### config.mk
export PLATFORM = asap7
export DESIGN_NAME = vtp_fail_log_arbiter
export DESIGN_NICKNAME = d
export VERILOG_FILES = /design/src/rtl/vtp_fail_log_arbiter.sv
export SDC_FILE = /design/constraint.sdc
export NUM_CORES = 1
export LEC_CHECK = 0
export CAP_MARGIN = 25
export CORE_MARGIN = 0.75
export CORE_UTILIZATION = 33
export CORNER = WC
export CTS_BUF_LIST = BUFx2_ASAP7_75t_R BUFx4_ASAP7_75t_R BUFx8_ASAP7_75t_R
export CTS_CLUSTER_DIAMETER = 25
export DETAILED_ROUTE_END_ITERATION = 8
export DONT_BUFFER_PORTS = 1
export SYNTH_ARGS = -nofsm -noshare
export SYNTH_HDL_FRONTEND = slang
export SYNTH_SLANG_ARGS = --single-unit
export TNS_END_PERCENT = 100
### constraint.sdc
# times in ps, capacitances in fF
create_clock -name clk -period 1137 [get_ports clk]
set_input_delay 227.4 -clock clk [delete_from_list [all_inputs] [get_ports clk]]
set_output_delay 227.4 -clock clk [all_outputs]
set_load 2 [all_outputs]
### src/rtl/vtp_fail_log_arbiter.sv
// Round-robin arbiter that funnels VTP translation-failure reports from NUM_PORTS
// sources into a shared log FIFO with saturating read/write/drop counters.
// Optional build macro VTP_FAIL_LOG_DROP_ON_FULL_EN: accept-and-drop when the log is full.
module vtp_fail_log_arbiter #(
    parameter int NUM_PORTS  = 4,
    parameter int ADDR_WIDTH = 42,
    parameter int LOG_DEPTH  = 16,
    parameter int CNT_WIDTH  = 16
) (
    input  logic                             clk,
    input  logic                             reset,
    input  logic [NUM_PORTS-1:0]             fail_valid,
    input  logic [NUM_PORTS-1:0]             fail_is_write,
    input  logic [NUM_PORTS*ADDR_WIDTH-1:0]  fail_addr,
    output logic [NUM_PORTS-1:0]             fail_ready,
    output logic                             log_valid,
    output logic [63:0]                      log_entry,
    input  logic                             log_pop,
    output logic [$clog2(LOG_DEPTH):0]       log_count,
    output logic [CNT_WIDTH-1:0]             csr_rd_fail_cnt,
    output logic [CNT_WIDTH-1:0]             csr_wr_fail_cnt,
    output logic [CNT_WIDTH-1:0]             csr_drop_cnt
);

    localparam int PTR_W = (NUM_PORTS > 1) ? $clog2(NUM_PORTS) : 1;
    localparam int AW    = $clog2(LOG_DEPTH);
    localparam int CW    = AW + 1;

    logic [PTR_W-1:0]      rr_ptr;
    logic [PTR_W-1:0]      grant_idx;
    logic                  grant_found;
    logic [7:0]            seq;
    logic [ADDR_WIDTH-1:0] addr_arr [NUM_PORTS];

    logic [63:0]           mem [LOG_DEPTH];
    logic [AW-1:0]         wr_ptr;
    logic [AW-1:0]         rd_ptr;
    logic [AW-1:0]         rd_ptr_next;
    logic [CW-1:0]         count_next;
    logic                  full;
    logic                  accept_ok;
    logic                  accept;
    logic                  push;
    logic                  pop;
    logic [63:0]           new_entry;

    for (genvar g = 0; g < NUM_PORTS; g++) begin : g_addr
        assign addr_arr[g] = fail_addr[g*ADDR_WIDTH +: ADDR_WIDTH];
    end

    // First requester at or above rr_ptr, wrapping around.
    always_comb begin
        int               j;
        logic [PTR_W-1:0] cand;
        j           = 0;
        cand        = '0;
        grant_found = 1'b0;
        grant_idx   = '0;
        for (int i = 0; i < NUM_PORTS; i++) begin
            j = int'(rr_ptr) + i;
            if (j >= NUM_PORTS) j = j - NUM_PORTS;
            cand = PTR_W'(j);
            if (!grant_found && fail_valid[cand]) begin
                grant_found = 1'b1;
                grant_idx   = cand;
            end
        end
    end

    assign full = (log_count == CW'(LOG_DEPTH));

`ifdef VTP_FAIL_LOG_DROP_ON_FULL_EN
    assign accept_ok = !reset;
`else
    assign accept_ok = !reset && !full;
`endif

    assign accept = grant_found && accept_ok;
    assign push   = accept && !full;
    assign pop    = log_pop && (log_count != '0);

    always_comb begin
        fail_ready = '0;
        if (accept) fail_ready[grant_idx] = 1'b1;
    end

    assign new_entry = {fail_is_write[grant_idx], 7'(grant_idx), seq,
                        48'({addr_arr[grant_idx], 6'b0})};

    assign rd_ptr_next = pop ? rd_ptr + 1'b1 : rd_ptr;

    always_comb begin
        count_next = log_count;
        if (push && !pop)      count_next = log_count + 1'b1;
        else if (!push && pop) count_next = log_count - 1'b1;
    end

    always_ff @(posedge clk) begin
        if (push) mem[wr_ptr] <= new_entry;
    end

    // log_entry is a registered copy of the head; bypass when the new head is being written now.
    always_ff @(posedge clk) begin
        if (reset) begin
            wr_ptr    <= '0;
            rd_ptr    <= '0;
            log_count <= '0;
            log_entry <= '0;
        end else begin
            if (push) wr_ptr <= wr_ptr + 1'b1;
            rd_ptr    <= rd_ptr_next;
            log_count <= count_next;
            if (count_next != '0) begin
                if (push && (wr_ptr == rd_ptr_next)) log_entry <= new_entry;
                else                                 log_entry <= mem[rd_ptr_next];
            end
        end
    end

    assign log_valid = (log_count != '0);

    always_ff @(posedge clk) begin
        if (reset) begin
            rr_ptr          <= '0;
            seq             <= '0;
            csr_rd_fail_cnt <= '0;
            csr_wr_fail_cnt <= '0;
        end else if (accept) begin
            rr_ptr <= (grant_idx == PTR_W'(NUM_PORTS - 1)) ? '0 : grant_idx + 1'b1;
            seq    <= seq + 8'd1;
            if (fail_is_write[grant_idx]) begin
                if (csr_wr_fail_cnt != '1) csr_wr_fail_cnt <= csr_wr_fail_cnt + 1'b1;
            end else begin
                if (csr_rd_fail_cnt != '1) csr_rd_fail_cnt <= csr_rd_fail_cnt + 1'b1;
            end
        end
    end

`ifdef VTP_FAIL_LOG_DROP_ON_FULL_EN
    always_ff @(posedge clk) begin
        if (reset)                                     csr_drop_cnt <= '0;
        else if (accept && full && csr_drop_cnt != '1) csr_drop_cnt <= csr_drop_cnt + 1'b1;
    end
`else
    assign csr_drop_cnt = '0;
`endif

endmodule
Word level (Yosys, flattened, before mapping)
Memory sizes are Yosys's and may differ from the RTL's. A register that Yosys moved wholly into a read port is not among the register bits.
Index checks and enable logic that the tools add are counted.
- register bits: 119
- RAM bits: 848
- bits of input ports: 179
- output and inout bits: 122
- word-level logic and storage cells: 99
- memories: 1
- memories (memory ; words ; bits a word ; read ports ; clocked after memory_dff ; wr ports ; RTL line ; RTL):
    mem ; 16 ; 53 ; 1 ; 1 ; 1 ; 35 ; logic [63:0] mem [LOG_DEPTH];
- add/sub/neg operators: 15
- $lt $le $gt $ge: 11
- equal/unequal tests: 5
- multiplexer cells: 35
- bitwise logic cells: 2
- reductions and logical operators: 22
- operators with widths (kind ; number):
    $bmux W42 S2 ; 1
    $mux W42 ; 2
    $mux W64 ; 1
    $add A16 B1 Y16 const B ; 2
    $ne A16 B16 Y1 const B ; 2
    $mux W2 ; 9
    $lt A2 B3 Y1 const B ; 5
    $ge A3 B3 Y1 const B ; 4
    $mux W1 ; 12
    $logic_and A1 B1 Y1 ; 11
    $bmux W1 S2 ; 5
    $mux W5 ; 2
    $reduce_bool A5 Y1 ; 2
    $add A4 B1 Y4 const B ; 2
    $add A8 B1 Y8 const B ; 1
    $mux W4 ; 2
    $sub A2 B1 Y2 const B ; 4
    $logic_not A1 Y1 ; 7
    $add A2 B2 Y3 const B ; 2
    $reduce_and A3 Y1 ; 2
    $add A5 B1 Y5 const B ; 1
    $eq A5 B5 Y1 const B ; 1
    $sub A5 B1 Y5 const B ; 1
    $eq A4 B4 Y1 ; 1
    other kinds (8) ; 8

Longest topological paths before layout
Gate-level depths: netlist of run 1.
- word-level depth: 21
- depth in mapped cells: 13
- depth with buffers taken out: 9

Worst setup path after synthesis of run 1
OpenSTA, ideal clock, no wires.
- kind: input -> register
- start point: input port log_pop
- end point: register log_entry[56], read port of mem
- setup time: 27.7 ps
- arrival: 763.4 ps
- required time: 1109.3 ps
- path slack: 345.9 ps
- stages: 12
- buffers on the path: 3
- cell sequence: BUFx3 > INVx2 > OR3x1 > BUFx3 > XNOR2x2 > XNOR2x1 > OR5x1 > OR3x1 > BUFx3 > OR4x1 > OA211x2 > INVx2
- cells in the longest elaborated chain, start to end: 5
- elaborated cells between the ends (all ways): 8
- classes of those cells: mux: 3; reduce/logical: 5
- RTL lines (what ; RTL line ; RTL):
    from (decl) ; 18 ; input logic log_pop,
    $logic_and A1 B1 Y1 (*) ; 80 ; assign pop = log_pop && (log_count != '0);
    $logic_and A1 B1 Y1 or $logic_not A1 Y1 (tied branches) ; 95, 94 ;
    $mux W5 or $logic_and A1 B1 Y1 (tied branches) ; 95, 94 ;
    $mux W5 ; 94 ; if (push && !pop) count_next = log_count + 1'b1;
    $reduce_bool A5 Y1 ; 113 ; if (count_next != '0) begin
    to (decl) ; 17 ; output logic [63:0] log_entry,
Every way passes the cells marked *; elsewhere a longest branch is shown, timed or not.
A chain may end at the register's enable or synchronous reset.

Worst setup path in the final report of run 1
- start point: register rd_ptr[1]
- end point: register log_entry[11], read port of mem
- cells in the longest elaborated chain, start to end: 2
- RTL lines (what ; RTL line ; RTL):
    from (decl) ; 37 ; logic [AW-1:0] rd_ptr;
    from (signal assigned) ; 111 ; rd_ptr <= rd_ptr_next;
    $add A4 B1 Y4 ; 90 ; assign rd_ptr_next = pop ? rd_ptr + 1'b1 : rd_ptr;
    $mux W4 (*) ; 90 ;
Marks and branches as above.

==> summary.txt, run 1 <==
Cells and area
  – Design Area, Final: 702.5 um^2
  – Non-Filler Instances: 5,525
  – Share of post-route cells with drive strength above 1: 20.70%
  – NumNets Final: 5,202
  – Post-Route Utilization: 33.66%
  – Layout area overhead: 1.671%
  – Fillers: 9,366
  – Most frequent cells in the layout: 1,070 x AO21x1, 954 x DFFHQNx1, 695 x NOR2x1
  – Most common cell after layout, fill and taps aside: AO21x1
  – Ant. Diodes: 0

Synth
  – Sequential element share of the synthesized area: 40.35%
  – Cell taking the most area after synthesis: DFFHQNx1
  – Mean Syn Cell Area: 0.1290 um^2
  – Yosys synthesis warning count: 1
  – Cell area after synthesis: 691.0 um^2
  – Synthesized instance count: 5,358
  – Yosys reg bits: 956
  – Yosys top cell area share: 40.35%
  – Post-synth cell types: 38
  – Dominant cells by area after synthesis: DFFHQNx1 40%, AO21x1 14%, NOR2x1 8.8%

STA
  – Final hold slack: 69.71 ps
  – F_max: 1.048 GHz
  – Clk_skew: 11.82 ps
  – Worst-Margin Slew: 299.9 ps
  – Final Hold Vio Count: 0
  – Minimum clock period: 953.8 ps
  – RSZ-0062 raised after global routing: no
  – Setup TNS: 0 ps
  – Fin. max-slew vios: 0
  – Worst slew margin: 6.268%
  – Period utilisation layout: 83.88%
  – Setup ws final: 183.2 ps
  – Final setup viols: 0

Route
  – Post-route DRC: 0
  – Per-cell routed wire length: 3.599 um
  – DR pass1 iterations: 5
  – Starting DRT DRC Count: 1,742
  – Routed wire length: 19,890 um
  – Routed vias: 51,200
  – Post-route antenna net violation count: 0
  – Vias/cell: 9.267

Clock tree
  – CTS tree: done
  – Hold Buf Count CTS: 0
  – Total CTS buffers: 111
  – Clock Latency Late Sink: 149 ps
  – CTS Root Cell: BUFx8
  – Clock tree sinks: 956
  – Clock Tree Buf Depth: 3
  – Cts repair resizes: 0
  – Post-CTS setup buffers: 0
  – H-tree depth: 3
  – Clock transition at path regs: 22 ps

Placed design
  – Dpl ws: 166.2 ps
  – Placed Area: 672.9 um^2
  – Post-Place Cells: 5,331
  – I/O Buffers: 0
  – DP Wirelength: 11,550 um
  – Gpl congestion: 0.5702

Setup path
  – Worst Setup Start Kind: register
  – CP max stage cell: NOR3x1
  – CP Cell Sequence: BUFx2, AOI221x1, AND2x2, XNOR2x2, OR5x1, OR3x1, NOR3x1, BUFx2, AO32x1, AO21x1
  – Worst setup EP type: register
  – Crit path required time: 1262 ps
  – Crit path buffers/inverters: 2
  – Critical path fanouts, max: 30
  – Delay-heaviest family, CP: simple AND/OR/NAND/NOR gates
  – CP dominant cell by count: BUFx2
  – Slowest cell delay on critical path: 120 ps
  – WP data arrival: 1079 ps
  – CP Class: register to register

Status
  – Status: complete, no violations

Hold path
  – Worst Hold Class: input port to register

GRT
  – GRT Resource Usage Total: 10.24%
  – First-pass GRT wire length: 27,880 um
  – Vias in the first global route: 43,720
  – GRT Residual Overflow: 0
  – Largest net degree at the start of global routing: 102

Die
  – Row cnt: 169
  – Height of the die: 47.26 um
  – Ports: 301
  – Die area: 2233 um^2
  – Core area: 2087 um^2
  – Initial Util: 33.11%
  – DIE WIDTH: 47.26 um

Power and ir drop
  – Pwr dens: 4131 nW/um^2
  – Peak VDD IR: 0.003860 V
  – Leakage: 8653 nW
  – Tot Pwr: 2.902 mW

Flow run
  – Max-cap violations: 0
==> cell usage after synthesis <==
cell type and number:
NOR2x1 695, AOI21x1 123, XOR2x2 1, AO32x1 49, OR5x1 10, NOR3x1 4, OR4x1 22, XNOR2x2 22
OAI21x1 67, OA33x2 11, OA222x2 4, OR5x2 1, AND2x2 351, OA21x2 182, BUFx6f 2, XNOR2x1 1
AO21x1 1071, AOI221x1 1, INVx1 120, TIELOx1 1, OR3x1 90, NAND3x1 1, INVx2 2, BUFx2 581
OR2x2 47, AND4x1 7, OA211x2 72, AO222x2 26, AO221x1 324, OAI22x1 29, AND5x2 1, DFFHQNx1 956
AOI22x1 12, OA22x2 19, NAND2x1 158, AND3x1 281, BUFx3 9, AO22x1 5
==> logic make-up (layout without fill, tap and decap cells) <==
logic type / count (synthesis) / after routing / synth area share, %
compound gates: 1995 / 1995 / 30.72
xor+xnor: 24 / 24 / 0.5592
buf+inv: 714 / 432 / 7.063
flops: 956 / 956 / 40.35
other cells: 1 / 27 / 0.006330
simple gates: 1668 / 1668 / 21.31
==> where the power goes <==
part	total, mW	internal, mW	switching, mW
sequential	1.11	1.02	0.0882
combinational	1.14	0.536	0.599
clock	0.650	0.366	0.283
==> sequential cells by signal, indices dropped and copies added, names as in the netlist <==
| register | count |
|---|---|
| mem | 848 |
| log_entry | 53 |
| csr_rd_fail_cnt | 16 |
| csr_wr_fail_cnt | 16 |
| seq | 8 |
| log_count | 5 |
| rd_ptr | 4 |
| wr_ptr | 4 |
| rr_ptr | 2 |
==> per-layer routing <==
metal / wire, um / global-route usage [%]
M7: 1 / 0
M3: 9206 / 20.19
M4: 2557 / 3.549
M2: 7608 / 24.76
M6: 9 / 0
M5: 501 / 1.383
==> layout make-up <==
class / instances / area [um^2] / area share, %
timing repair buffer: 118 / 12.33 / 1.756
multi-input combinational: 3687 / 363.4 / 51.73
sequential: 956 / 278.8 / 39.69
clock buffer: 180 / 28.23 / 4.018
tap: 423 / 12.33 / 1.756
clock inverter: 12 / 0.7727 / 0.1100
inverter: 122 / 5.453 / 0.7762
tie: 27 / 1.181 / 0.1681
==> path summary, 6_finish.rpt <==
check	start	end	slack (ps)	cells after the start
setup / recovery	rd_ptr[1]	log_entry[11]	183	10
hold / removal	reset	csr_wr_fail_cnt[15]	70	1
setup reg to reg	rd_ptr[1]	log_entry[11]	183	10
hold reg to reg	mem[8][45]	mem[8][45]	77	1
No activity file was read; power rests on OpenSTA's default activity.
==> run 2, diff against run 1 <==
==> constraint.sdc (replaced) <==
# times in ps, capacitances in fF
create_clock -name clk -period 970 [get_ports clk]
set_input_delay 194 -clock clk [delete_from_list [all_inputs] [get_ports clk]]
set_output_delay 194 -clock clk [all_outputs]
set_load 2 [all_outputs]
==> run 2 against run 1 <==
  * Global-route usage about the same
  * Count of clock-buffer cells in the layout unchanged
  * Clock skew is 0.33 ps higher
  * Register-to-register slack worse by 68 ps
  * Cell area grew 0.33%
  * Critical endpoint is now log_entry[52]
  * Largest cell class unchanged
  * Highest routed layer is now M6
==> summary.txt, run 2 (synthesis gave the netlist of run 1 again) <==
Status
  – Status: complete, no violations

Die
  – DIE WIDTH: 47.26 um (unchanged)
  – Initial Util: 33.11% (unchanged)
  – Die area: 2233 um^2 (unchanged)
  – Row cnt: 169 (unchanged)
  – Height of the die: 47.26 um (unchanged)
  – Ports: 301 (unchanged)
  – Core area: 2087 um^2 (unchanged)

Hold path
  – Hold Crit Depth: 1 (unchanged)
  – Hold Startpoint: reset
  – Hold endpoint: csr_wr_fail_cnt[15]
  – Worst Hold Class: input port to register

Route
  – DR pass1 iterations: 6 (+1)
  – Starting DRT DRC Count: 1,675 (-3.8%)
  – Vias/cell: 9.238 (-0.31%)
  – Post-route antenna net violation count: 0 (unchanged)
  – Routed wire length: 19,950 um (+0.32%)
  – Per-cell routed wire length: 3.583 um (-0.45%)
  – Post-route DRC: 0 (unchanged)
  – Routed vias: 51,440 (+0.47%)

Setup path
  – Reg2reg path depth: 9 (-1)
  – Worst setup EP type: register
  – Critical path fanouts, max: 43 (+43%)
  – Worst Setup Start Kind: register
  – CP Class: register to register
  – Critical Path Start: rd_ptr[1]
  – WP data arrival: 991 ps (-87 ps)
  – Crit path required time: 1106 ps (-156 ps)
  – Reg2reg setup slack: 115 ps (-68 ps)
  – RR Startpoint: rd_ptr[1]
  – R2R Path End: log_entry[52]

Clock tree
  – Total CTS buffers: 113 (+1.8%)
  – Hold Buf Count CTS: 0 (unchanged)
  – Cts repair resizes: 0 (unchanged)
  – H-tree depth: 3 (unchanged)
  – CTS tree: done
  – CTS Root Cell: BUFx8
  – Clock transition at path regs: 23 ps (about the same)
  – Clock Latency Late Sink: 147 ps (about the same)
  – Clock tree sinks: 956 (unchanged)
  – Post-CTS setup buffers: 0 (unchanged)
  – Clock Tree Buf Depth: 3 (unchanged)

STA
  – Minimum clock period: 855.2 ps (-98.56 ps)
  – Final setup viols: 0 (unchanged)
  – Clk_skew: 12.16 ps (+0.3320 ps)
  – Setup TNS: 0 ps (unchanged)
  – RSZ-0062 raised after global routing: no
  – Worst-Margin Slew: 285.3 ps (-14.68 ps)
  – Fin. max-slew vios: 0 (unchanged)
  – Period utilisation layout: 88.16% (+4.3 points)
  – Final Hold Vio Count: 0 (unchanged)
  – F_max: 1.169 GHz (+12%)
  – Worst slew margin: 10.86% (+4.6 points)

Placed design
  – I/O Buffers: 0 (unchanged)
  – Post-Place Cells: 5,372 (+0.77%)
  – DP Wirelength: 11,990 um (+3.8%)
  – Placed Area: 676.1 um^2 (+0.49%)
  – Gpl congestion: 0.5688 (-0.25%)

GRT
  – Largest net degree at the start of global routing: 85 (-17%)
  – GRT Residual Overflow: 0 (unchanged)
  – Vias in the first global route: 44,260 (+1.2%)
  – GRT Resource Usage Total: 10.28% (+0.042 points)
  – First-pass GRT wire length: 28,040 um (+0.58%)

Cells and area
  – Share of post-route cells with drive strength above 1: 21.36% (+0.66 points)
  – Largest register by flop count: mem
  – Layout area overhead: 2.007%
  – Most common cell after layout, fill and taps aside: AO21x1
  – Most frequent cells in the layout: 1,070 x AO21x1, 954 x DFFHQNx1, 695 x NOR2x1
  – Max reg flops: 848 (unchanged)
  – Post-Route Utilization: 33.77% (+0.11 points)
  – Ant. Diodes: 0 (unchanged)
  – Register area: 278.8 um^2 (unchanged)
  – Top Registers: mem x848, log_entry x53
  – Design Area, Final: 704.8 um^2 (+0.33%)
  – Area of the multi-input gates: 363.4 um^2 (unchanged)
  – Fillers: 9,306 (-0.64%)
  – Non-Filler Instances: 5,568 (+0.78%)
  – NumNets Final: 5,243 (+0.79%)

Power and ir drop
  – Leakage: 8711 nW (+0.68%)
  – Pwr dens: 4801 nW/um^2 (+16%)
  – Peak VDD IR: 0.002088 V (-46%)

Flow run
  – Max-cap violations: 0 (unchanged)
run 2: changes by cell type in the layout (fill, tap and decap cells not counted), sizes merged:
cell     before  now
BUF         298  337
CKINVDC       0    1
INV         134  137
run 2: worst max-delay path by stage:
stage	to	slack (ps)	depth (start not counted)
floorplan	log_entry[56]	212	12
global placement	log_entry[26]	139	10
detailed placement	log_entry[12]	136	10
CTS	log_entry[52]	136	9
global route	log_entry[52]	101	9
finish	log_entry[52]	115	9
run 2: through the flow:
step / worst slack (ps) / hold slack (ps) / power, mW
4_1_cts: 135.9 / 27.09 / 3.372
3_5_place_dp: 135.7 / 76.77 / 2.651
5_1_grt: 100.9 / 23.61 / 3.478
2_1_floorplan: 212.3 / 73.56 / 2.456
3_3_place_gp: 139.4 / 75.69 / 2.646
6_report: 114.8 / 40.32 / 3.384
run 2: power breakdown:
| part | internal, mW | switching (mW) |
|---|---|---|
| Combinational | 0.627 | 0.699 |
| Sequential | 1.20 | 0.106 |
| Clock | 0.415 | 0.331 |
| Total | 2.24 | 1.14 |
run 2: layer usage:
| layer | routed length (um) | track usage (%) |
|---|---|---|
| M5 | 494 | 1.340 |
| M4 | 2605 | 3.414 |
| M2 | 7689 | 25.34 |
| M6 | 2 | 0 |
| M3 | 9157 | 20.04 |
| M7 | 0 | 0 |
run 2: area by class of cell:
cell class | instances | share of cell area [%]
clock inverters | 16 | 0.1800
repair buffers | 157 | 2.124
multi-input cells | 3687 | 51.56
clock buffers | 180 | 3.889
well taps | 423 | 1.750
flip-flops and latches | 956 | 39.56
inverters | 122 | 0.7737
tie cells | 27 | 0.1676
run 2: critical path, cell delays in order (launching register included):
cell      delay, ps
DFFHQNx3        154
BUFx5            99
INVx4            74
OA21x2          126
BUFx3           113
AO221x1          65
AO221x1          48
OAI21x1          22
AO32x1           55
AO221x1          49
